$ cat src/rtl/cpu_defs_pkg.sv
// Definitions shared by the fetch stage and the instruction decoder:
// opcode type field values, the bubble instruction word and PC defaults.
package cpu_defs_pkg;

  localparam int OPC_W = 6;

  localparam logic [OPC_W-1:0] OPC_RTYPE = 6'b101010;
  localparam logic [OPC_W-1:0] OPC_VLD   = 6'b100011;
  localparam logic [OPC_W-1:0] OPC_VSD   = 6'b101011;
  localparam logic [OPC_W-1:0] OPC_VBEZ  = 6'b000100;
  localparam logic [OPC_W-1:0] OPC_VBNEZ = 6'b000101;
  localparam logic [OPC_W-1:0] OPC_VNOP  = 6'b111100;

  // Bubble: VNOP type field in the top bits, everything else zero.
  localparam logic [31:0] VNOP_INST = {OPC_VNOP, 26'd0};

  localparam int DEF_PC_W    = 32;
  localparam int DEF_PC_STEP = 4;

endpackage

$ cat src/rtl/if_id_reg.sv
// Pipeline register carrying instruction, PC and valid between two stages.
// Priority: reset, then flush (load a bubble), then stall (hold), then load.
module if_id_reg #(
  parameter int          PC_W      = cpu_defs_pkg::DEF_PC_W,
  parameter logic [31:0] VNOP_INST = cpu_defs_pkg::VNOP_INST
) (
  input  logic            clk,
  input  logic            reset,
  input  logic            flush,
  input  logic            stall,
  input  logic [31:0]     fetch_inst,
  input  logic [PC_W-1:0] fetch_pc,
  output logic [31:0]     inst,
  output logic [PC_W-1:0] pc,
  output logic            valid
);

  logic [31:0]     inst_reg;
  logic [PC_W-1:0] pc_reg;
  logic            valid_reg;

  always_ff @(posedge clk) begin
    if (reset) begin
      inst_reg  <= VNOP_INST;
      pc_reg    <= '0;
      valid_reg <= 1'b0;
    end else if (flush) begin
      // The squashed slot still records the PC it would have carried.
      inst_reg  <= VNOP_INST;
      pc_reg    <= fetch_pc;
      valid_reg <= 1'b0;
    end else if (!stall) begin
      inst_reg  <= fetch_inst;
      pc_reg    <= fetch_pc;
      valid_reg <= 1'b1;
    end
  end

  assign inst  = inst_reg;
  assign pc    = pc_reg;
  assign valid = valid_reg;

endmodule

$ cat src/rtl/fetch_stage.sv
// Instruction-fetch stage: PC register, BOOT/RUN sequencing, fetch counter,
// and the IF/ID register feeding the decoder.
module fetch_stage
  import cpu_defs_pkg::*;
#(
  parameter int              PC_W      = DEF_PC_W,
  parameter int              PC_STEP   = DEF_PC_STEP,
  parameter logic [PC_W-1:0] RESET_PC  = '0,
  parameter logic [31:0]     VNOP_INST = cpu_defs_pkg::VNOP_INST
) (
  input  logic            clk,
  input  logic            reset,
  output logic [PC_W-1:0] IF_imem_addr,
  input  logic [31:0]     IF_imem_data,
  input  logic            ID_stall,
  input  logic            ID_br_taken,
  input  logic [PC_W-1:0] ID_br_target,
  output logic [31:0]     ID_inst,
  output logic [PC_W-1:0] ID_pc,
  output logic            ID_valid,
  output logic [15:0]     IF_fetch_cnt
);

  localparam logic [0:0] BOOT = 1'b0;
  localparam logic [0:0] RUN  = 1'b1;

  localparam logic [PC_W-1:0] STEP       = PC_W'(PC_STEP);
  localparam logic [PC_W-1:0] ALIGN_MASK = ~(STEP - 1'b1);

  logic [0:0]      state_reg;
  logic [PC_W-1:0] pc_reg;
  logic [15:0]     fetch_cnt_reg;
  logic            in_run;
  logic            redirect;
  logic            advance;

  // Branch and stall requests only take effect once the pipeline is running.
  assign in_run   = (state_reg == RUN);
  assign redirect = in_run && ID_br_taken;
  assign advance  = in_run && !ID_br_taken && !ID_stall;

  always_ff @(posedge clk) begin
    if (reset) begin
      state_reg     <= BOOT;
      pc_reg        <= RESET_PC;
      fetch_cnt_reg <= '0;
    end else begin
      state_reg <= RUN;
      if (redirect) begin
        pc_reg <= ID_br_target & ALIGN_MASK;
      end else if (advance) begin
        pc_reg        <= pc_reg + STEP;
        fetch_cnt_reg <= fetch_cnt_reg + 16'd1;
      end
    end
  end

  if_id_reg #(
    .PC_W      (PC_W),
    .VNOP_INST (VNOP_INST)
  ) u_if_id (
    .clk        (clk),
    .reset      (reset),
    .flush      (redirect),
    .stall      (!advance),
    .fetch_inst (IF_imem_data),
    .fetch_pc   (pc_reg),
    .inst       (ID_inst),
    .pc         (ID_pc),
    .valid      (ID_valid)
  );

  assign IF_imem_addr = pc_reg;
  assign IF_fetch_cnt = fetch_cnt_reg;

endmodule

$ cat config.mk
export PLATFORM = asap7
export DESIGN_NAME = fetch_stage
export DESIGN_NICKNAME = d
export VERILOG_FILES = /design/src/rtl/cpu_defs_pkg.sv /design/src/rtl/if_id_reg.sv /design/src/rtl/fetch_stage.sv
export SDC_FILE = /design/constraint.sdc
export NUM_CORES = 1
export LEC_CHECK = 0
export BUFFER_PORTS_ARGS = -buffer_cell BUFx2_ASAP7_75t_R
export CAP_MARGIN = 10
export CELL_PAD_IN_SITES_DETAIL_PLACEMENT = 1
export CELL_PAD_IN_SITES_GLOBAL_PLACEMENT = 2
export CORE_MARGIN = 1.2
export CORE_UTILIZATION = 29
export CORNER = TC
export DETAILED_ROUTE_END_ITERATION = 7
export GPL_ROUTABILITY_DRIVEN = 1
export PLACE_DENSITY_LB_ADDON = 0.1
export REMOVE_ABC_BUFFERS = 1
export SYNTH_ARGS = -nofsm -noshare
export SYNTH_HDL_FRONTEND = slang
export SYNTH_SLANG_ARGS = --single-unit
export TNS_END_PERCENT = 20
$ cat constraint.sdc
# times in ps, capacitances in fF
create_clock -name clk -period 280 [get_ports clk]
set_input_delay 28 -clock clk [delete_from_list [all_inputs] [get_ports clk]]
set_output_delay 28 -clock clk [all_outputs]
set_load 5 [all_outputs]
==> metrics.log, run 1 <==
INFO  metric worst-setup-path-type = register to register
INFO  metric final_hold_viol_count = 0
INFO  metric cell_depth_of_the_worst_hold_path = 3
INFO  metric detailedPlacementHpwl = 1570 µm
INFO  metric fin_total_pwr = a little over 1 mW
INFO  metric critical_register_to_register_path_endpoint = IF_imem_addr[26]$_SDFFE_PP0P_
INFO  metric postSynthRegisterBits = 110
INFO  metric dpl.cell_count = 926
INFO  metric drive_above_1_share = 0.515
INFO  metric drt_iter0_markers = 65
INFO  metric vdd_drop_max = 2620 µV
INFO  metric critPathCaptureType = register
INFO  metric globalRoute.totalOverflow = 0
INFO  metric total_via_count_after_detailed_routing = 6247
INFO  metric dp_worst_setup_slack = -7.42 ps
INFO  metric placed_area = 94.9 µm²
INFO  metric flip_flop_count_of_the_largest_register_after_layout = 32
INFO  metric holdCritStartpoint = reset
INFO  metric max_cap_violations = 0
INFO  metric routed_wirelength = approximately 2100 µm
INFO  metric final-setup-viol-count = 2
INFO  metric drt.antenna.violating_nets = 0
INFO  metric areaGrowthSynthToFinish = 31.7%
INFO  metric grt_max_degree = 71
INFO  metric power_density = between 10000 and 15000 nW/µm²
INFO  metric peak_fanout_along_the_critical_path = 5
INFO  metric place.gp.congestion = 0.531
INFO  metric fp.dieArea = approximately 340 µm²
INFO  metric rsz0062_at_grt = true
INFO  metric post_synth_instance_area = between 70 and 80 µm²
INFO  metric clk_root_buffer_cell = BUFx4
INFO  metric maxSlewHeadroom = 0.601
INFO  metric tritoncts.num_buffers = 9
INFO  metric num-nets-final = a little over 900
INFO  metric vias_in_the_first_global_route = 6261
INFO  metric sw_frac_of_total = 0.288
INFO  metric route.detailed.wl_per_inst = 2.14 µm
INFO  metric worst_setup_hold_path_clk_slew = 32 ps
INFO  metric hp-class = primary input to register
INFO  metric status = finished with violations
INFO  metric first_pass_grt_wire_length = roughly 3200 µm
INFO  metric dieWidth = 18.6 µm
INFO  metric regToRegStartpoint = IF_imem_addr[18]$_SDFFE_PP0P_
INFO  metric timing.critical_path.required = 346 ps
INFO  metric arrival = ~350 ps
INFO  metric antenna-diode-count = 0
INFO  metric worst_slew_pin_slew = 128 ps
INFO  metric cts_num_sinks = 110
INFO  metric placement.io_buffers = approximately 170
INFO  metric grt.total_usage = 0.0720
INFO  metric finish.utilization = 0.389
INFO  metric worst_skew_pair.late_latency = 69 ps
INFO  metric post-route-min-period = 285 ps
INFO  metric io-pin-count = 181
INFO  metric timing.clock.skew = 5.42 ps
INFO  metric synthDistinctLibCells = 31
INFO  metric largest_family_of_logic_cells_by_synthesized_area = simple AND/OR/NAND/NOR gates
INFO  metric internal_portion_of_total_power = between 700 and 800 µW
INFO  metric synth-seq-area-share = 0.423
INFO  metric leakage_dissipation = 96.6 nW
INFO  metric drt_pass1_iterations = 4
INFO  metric post_synth_xor_area_fraction = 0.0233
INFO  metric violations = setup timing
INFO  metric worst_slack = -5.43 ps
INFO  metric final_cell_area = about 100 µm²
INFO  metric dieHeight = 18.6 µm
INFO  metric num_rows = 59
INFO  metric relative_contribution_of_combinational_cells_to_total_power = 0.212
INFO  metric fmax = 3500 MHz
INFO  metric reg2regPathDepth = 5
INFO  metric yosys.area_share.adder = 0
INFO  metric tcrit_tclk_final = 1.02
INFO  metric share_clk_of_total_power = 0.301
INFO  metric yosys.area_share.simple = 0.235
INFO  metric setup.reg_to_reg.worst_slack = -5 ps
INFO  metric timing_max_transition_violations_final = 0
INFO  metric final-seq-area = 32.1 µm²
INFO  metric drc = 0
INFO  metric p_seq_frac = 0.487
INFO  metric initial_core_util = 0.295
INFO  metric yosys_warnings = 1
INFO  metric nFillCells = approximately 1700
INFO  metric avgSynthCellArea = 0.124 µm²
INFO  metric power_switching = a little under 300 µW
INFO  metric start_kind = register
INFO  metric drt-vias-per-instance = around 6.4
INFO  metric worstHoldEndpoint = IF_imem_addr[13]$_SDFFE_PP0P_
INFO  metric synth_compound_gate_area_share = 0.212
INFO  metric cts_max_path_buffers = 2
INFO  metric multi_input_comb_area = around 36 µm²
INFO  metric post_synth_inst_count = 610
INFO  metric tritoncts = built
INFO  metric fp.coreArea = around 260 µm²
INFO  metric cts.htree.levels = 3
INFO  metric final-instance-count-excl-fill = 975
-- synth_stat cells (all sizes together) --
cell / number / area [µm²]
AND4: 1 / 0.102
AND2: 19 / 1.66
BUF: 40 / 3.02
AOI221: 4 / 0.816
AO32: 4 / 0.467
NOR2: 13 / 1.14
AND5: 2 / 0.233
AND3: 22 / 1.92
NAND3: 1 / 0.160
INV: 114 / 4.99
AO221: 5 / 0.729
AOI211: 1 / 0.175
OAI21: 16 / 1.87
OR5: 8 / 0.933
NOR3: 1 / 0.160
XNOR2: 11 / 1.76
NAND2: 48 / 4.20
AOI21: 6 / 0.700
OR4: 17 / 1.75
AO21: 22 / 1.92
OA31: 1 / 0.219
OA21: 12 / 1.22
OR2: 40 / 3.50
OR3: 23 / 2.01
TIELO: 1 / 0.0437
OA33: 1 / 0.146
DFFHQN: 110 / 32.1
OA211: 67 / 7.81
-- worst max path at each step --
| stage | startpoint | to | slack [ps] |
|---|---|---|---|
| 5_1_grt | IF_imem_addr[18]$_SDFFE_PP0P_ | IF_imem_addr[26]$_SDFFE_PP0P_ | -10 |
| 3_5_place_dp | IF_imem_addr[22]$_SDFFE_PP0P_ | IF_imem_addr[26]$_SDFFE_PP0P_ | -7 |
| 2_1_floorplan | in_run$_DFF_P_ | u_if_id.inst[0]$_SDFFE_PP0P_ | -78 |
| 6_report | IF_imem_addr[18]$_SDFFE_PP0P_ | IF_imem_addr[26]$_SDFFE_PP0P_ | -5 |
| 3_3_place_gp | IF_imem_addr[22]$_SDFFE_PP0P_ | IF_imem_addr[26]$_SDFFE_PP0P_ | -6 |
| 4_1_cts | IF_imem_addr[18]$_SDFFE_PP0P_ | IF_imem_addr[26]$_SDFFE_PP0P_ | -7 |
-- power by group through the flow --
stage / sequential, mW / clock [mW] / combinational (mW)
floorplan: 0.527 / 0 / 0.132
global placement: 0.524 / 0 / 0.212
detailed placement: 0.524 / 0 / 0.213
CTS: 0.504 / 0.320 / 0.221
global route: 0.505 / 0.331 / 0.230
finish: 0.503 / 0.311 / 0.219
-- metrics by stage --
stage | hold WS, ps | TNS [ps]
3_5_place_dp | 57.6 | -14.9
4_1_cts | 0.317 | -9.95
2_1_floorplan | 22.7 | -4480
5_1_grt | 0.0508 | -27.7
3_3_place_gp | 58.2 | -10.4
6_report | 1.85 | -6.03
-- worst max-delay path, stage by stage (launching register included) --
cell and delay [ps]:
DFFHQNx1 57, OR5x1 60, OR4x2 58, OR3x1 35
OA33x2 36, OA211x2 36
-- cell type report --
class | instances | share of cell area
inverters | 114 | 0.0501
clock inverters | 2 | 0.00205
tie cells | 4 | 0.00175
well taps | 118 | 0.0345
repair buffers | 268 | 0.211
clock buffers | 14 | 0.0206
multi-input cells | 345 | 0.358
flip-flops and latches | 110 | 0.322
-- cell usage in the layout (no fill, tap or decap), types with 2 or more instances in the layout --
master and n:
BUFx2 206, INVx1 113, DFFHQNx1 110, OA211x2 67
BUFx3 54, NAND2x1 48, OR2x2 40, AND3x1 22
OR3x1 22, AO21x1 21, AND2x2 19, OAI21x1 16
OR4x1 15, OA21x2 12, NOR2x1 12, XNOR2x2 11
BUFx6f 10, BUFx4 9, OR5x1 8, AOI21x1 6
AO221x1 5, AO32x1 4, AOI221x1 4, TIELOx1 4
OR4x2 2, AND5x1 2, BUFx24 2, INVx5 2
-- routing by layer --
layer | track usage | vias to the layer above | routed length [µm]
M3 | 0.140 | 300 | 958
M4 | 0.0291 | 112 | 169
M2 | 0.156 | 3325 | 848
M1 | - | 2508 | -
M6 | 0 | 0 | 0
M5 | 0.0279 | 2 | 111
M7 | 0 | - | 0
-- logic make-up after synthesis --
family                    Yosys count
AOI/OAI and AO/OA                 139
xor gates and xnor gates           11
buffers and inverters             154
DFF                               110
other                               1
and+or+nand+nor                   195
-- what timing repair did --
item,CTS,global route
gates cloned,0,0
setup endpoints to repair,6,15
setup buffers,1,2
hold buffers,28,2
resized for setup,0,3
pin swaps,8,2
endpoints found under the hold margin,25,2
(Power assumes the default switching activity.)
==> inputs of run 2 (changes only) <==
--- a/config.mk
+++ b/config.mk
@@ -12,3 +12,3 @@
 export CORE_MARGIN = 1.2
-export CORE_UTILIZATION = 29
+export CORE_UTILIZATION = 35
 export CORNER = TC
==> constraint.sdc (replaced) <==
# times in ps, capacitances in fF
create_clock -name clk -period 350 [get_ports clk]
set_input_delay 35 -clock clk [delete_from_list [all_inputs] [get_ports clk]]
set_output_delay 35 -clock clk [all_outputs]
set_load 0.5 [all_outputs]
==> run 2 against run 1 <==
The flow now finishes without violations; via count down 4.4%; global-route usage rose by 0.96 points; fmax down 9.8%; cell area down 6.1%; critical path depth did not move; wire length decreased by 4.5%; setup slack gained 39 ps; count of clock-buffer cells in the layout unchanged; clock power decreased by 23%; critical endpoint unchanged; largest power group unchanged.
==> metrics.log, run 2 (synthesis gave the netlist of run 1 again) <==
INFO  metric antenna-diode-count = 0 (unchanged)
INFO  metric areaGrowthSynthToFinish = 23.6% (was 31.7%)
INFO  metric initial_core_util = 0.362 (was 0.295)
INFO  metric peak_fanout_along_the_critical_path = 5 (unchanged)
INFO  metric num-nets-final = 859 (was 920)
INFO  metric detailedPlacementHpwl = 1480 µm (was 1570 µm)
INFO  metric drt_pass1_iterations = 4 (unchanged)
INFO  metric routed_wirelength = 2000 µm (was 2090 µm)
INFO  metric drt-vias-per-instance = 6.63 (was 6.41)
INFO  metric grt_max_degree = 45 (was 71)
INFO  metric cts_num_sinks = 110 (unchanged)
INFO  metric mostFrequentLayoutCells = 193 x BUFx2, 113 x INVx1, 110 x DFFHQNx1, 67 x OA211x2, 48 x NAND2x1 (was 206 x BUFx2, 113 x INVx1, 110 x DFFHQNx1, 67 x OA211x2, 54 x BUFx3)
INFO  metric drt_iter0_markers = 145 (was 65)
INFO  metric dpl.cell_count = 869 (was 926)
INFO  metric grt.total_usage = 0.0816 (was 0.0720)
INFO  metric cts_max_path_buffers = 2 (unchanged)
INFO  metric vias_in_the_first_global_route = 6094 (was 6261)
INFO  metric route.detailed.wl_per_inst = 2.22 µm (was 2.14 µm)
INFO  metric final-setup-viol-count = 0 (was 2)
INFO  metric timing.critical_path.required = 414 ps (was 346 ps)
INFO  metric worst_setup_hold_path_clk_slew = 33 ps (was 32 ps)
INFO  metric rsz0062_at_grt = false (was true)
INFO  metric maxSlewHeadroom = 0.596 (was 0.601)
INFO  metric clk_root_buffer_cell = BUFx4 (unchanged)
INFO  metric tritoncts.num_buffers = 9 (unchanged)
INFO  metric fmax = 3160 MHz (was 3500 MHz)
INFO  metric dr_wl_m4 = 150 µm (was 169 µm)
INFO  metric worst-setup-path-type = register to register (unchanged)
INFO  metric first_pass_grt_wire_length = 3100 µm (was 3170 µm)
INFO  metric power_density = 8210 nW/µm² (was 10400 nW/µm²)
INFO  metric tcrit_tclk_final = 0.904 (was 1.02)
INFO  metric maxUsedRoutingLayer = M5
INFO  metric globalRoute.totalOverflow = 0 (unchanged)
INFO  metric worst_slew_pin_slew = 129 ps (was 128 ps)
INFO  metric timing_max_transition_violations_final = 0 (unchanged)
INFO  metric arrival = 380 ps (was 351 ps)
INFO  metric setup.reg_to_reg.worst_slack = 33 ps (was -5 ps)
INFO  metric place.gp.congestion = 0.543 (was 0.531)
INFO  metric io-pin-count = 181 (unchanged)
INFO  metric leakage_dissipation = 86.3 nW (was 96.6 nW)
INFO  metric ctsResizeCount = 0 (unchanged)
INFO  metric vdd_drop_max = 2210 µV (was 2620 µV)
INFO  metric tritoncts = built (unchanged)
INFO  metric timing.clock.skew = 6.24 ps (was 5.42 ps)
INFO  metric placement.io_buffers = 174 (unchanged)
INFO  metric mostFrequentLayoutCell = BUFx2 (unchanged)
INFO  metric crit_end = IF_imem_addr[26]$_SDFFE_PP0P_ (unchanged)
INFO  metric total_via_count_after_detailed_routing = 5971 (was 6247)
INFO  metric start_kind = register (unchanged)
INFO  metric dieWidth = 17.1 µm (was 18.6 µm)
INFO  metric final-instance-count-excl-fill = 901 (was 975)
INFO  metric regToRegStartpoint = IF_imem_addr[20]$_SDFFE_PP0P_ (was IF_imem_addr[18]$_SDFFE_PP0P_)
INFO  metric fin_tns_setup = 0 ps (was -6.03 ps)
INFO  metric final_hold_viol_count = 0 (unchanged)
INFO  metric fp.coreArea = 209 µm² (was 256 µm²)
INFO  metric num_rows = 53 (was 59)
INFO  metric post-route-min-period = 317 ps (was 285 ps)
INFO  metric max_cap_violations = 0 (unchanged)
INFO  metric cts.htree.levels = 3 (unchanged)
INFO  metric drc = 0 (unchanged)
INFO  metric critPathCaptureType = register (unchanged)
INFO  metric fin_total_pwr = 769 µW (was 1.03 mW)
INFO  metric detailroute.wirelength.m3 = 919 µm (was 958 µm)
INFO  metric route.layer.m2.wl = 797 µm (was 848 µm)
INFO  metric dieHeight = 17.1 µm (was 18.6 µm)
INFO  metric reg2regPathDepth = 5 (unchanged)
INFO  metric flip_flop_count_of_the_largest_register_after_layout = 32 (unchanged)
INFO  metric worst_slack = 33.5 ps (was -5.43 ps)
INFO  metric worst_skew_pair.late_latency = 68 ps (was 69 ps)
INFO  metric drive_above_1_share = 0.473 (was 0.515)
INFO  metric critical_register_to_register_path_endpoint = IF_imem_addr[26]$_SDFFE_PP0P_ (unchanged)
INFO  metric status = finished clean (was finished with violations)
INFO  metric drt.antenna.violating_nets = 0 (unchanged)
INFO  metric fp.dieArea = 293 µm² (was 345 µm²)
INFO  metric worst_setup_path_startpoint = IF_imem_addr[20]$_SDFFE_PP0P_ (was IF_imem_addr[18]$_SDFFE_PP0P_)
INFO  metric dp_worst_setup_slack = 32.1 ps (was -7.42 ps)
INFO  metric hp-class = primary input to register (unchanged)
[run 2: cell types whose count changed in the layout (fill, tap and decap cells not counted), sizes merged]
cell | before | now
BUF | 282 | 221
INV | 116 | 115
[run 2: critical path, cell delays in order, from the launching register on]
cell,delay [ps]
DFFHQNx1,70
OR5x1,64
OR4x2,60
OR3x1,43
OA33x2,39
OA211x2,36
[run 2: stage by stage]
step                 util  hold slack, ps  cell area, µm²
floorplan               -            29.7            72.9
global placement    0.431            64.0            90.2
detailed placement  0.431            64.2            90.2
CTS                 0.447            1.08            93.5
global route        0.447          0.0928            93.6
finish              0.447            3.85            93.6
[run 2: worst min-delay path by stage]
| stage | from | endpoint | slack, ps | cells after the start |
|---|---|---|---|---|
| floorplan | reset | IF_imem_addr[13]$_SDFFE_PP0P_ | 30 | 1 |
| global placement | IF_imem_addr[22]$_SDFFE_PP0P_ | IF_imem_addr[22]$_SDFFE_PP0P_ | 64 | 1 |
| detailed placement | ID_br_target[15] | IF_imem_addr[15]$_SDFFE_PP0P_ | 64 | 3 |
| CTS | ID_br_target[3] | IF_imem_addr[3]$_SDFFE_PP0P_ | 1 | 3 |
| global route | ID_br_target[9] | IF_imem_addr[9]$_SDFFE_PP0P_ | 0.09 | 3 |
| finish | ID_br_target[13] | IF_imem_addr[13]$_SDFFE_PP0P_ | 4 | 4 |
[run 2: layout make-up]
type	instances	area, µm²
Tie cell	4	0.175
Multi-Input combinational cell	345	35.6
Sequential cell	110	32.1
Clock buffer	14	2.06
Clock inverter	1	0.0729
Timing Repair Buffer	207	15.5
Fill cell	1453	116
Inverter	114	5.00
Tap cell	106	3.09
[run 2: power by group]
group | leakage, nW | internal [mW] | switching (mW) | total, mW
sequential | 24.5 | 0.393 | 0.0133 | 0.406
combinational | 59.0 | 0.0667 | 0.0577 | 0.124
clock | 2.86 | 0.115 | 0.123 | 0.238
total | 86.3 | 0.575 | 0.194 | 0.769
[run 2: layer usage]
| layer | GRT usage | vias to the layer above |
|---|---|---|
| M1 | - | 2385 |
| M7 | 0 | - |
| M4 | 0.0329 | 128 |
| M2 | 0.171 | 3165 |
| M3 | 0.160 | 293 |
| M6 | 0 | 0 |
| M5 | 0.0363 | 0 |
[run 2: what timing repair did]
item / CTS / global route
setup buffers: 0 / 0
hold buffers: 16 / 1
endpoints found under the hold margin: 16 / 1
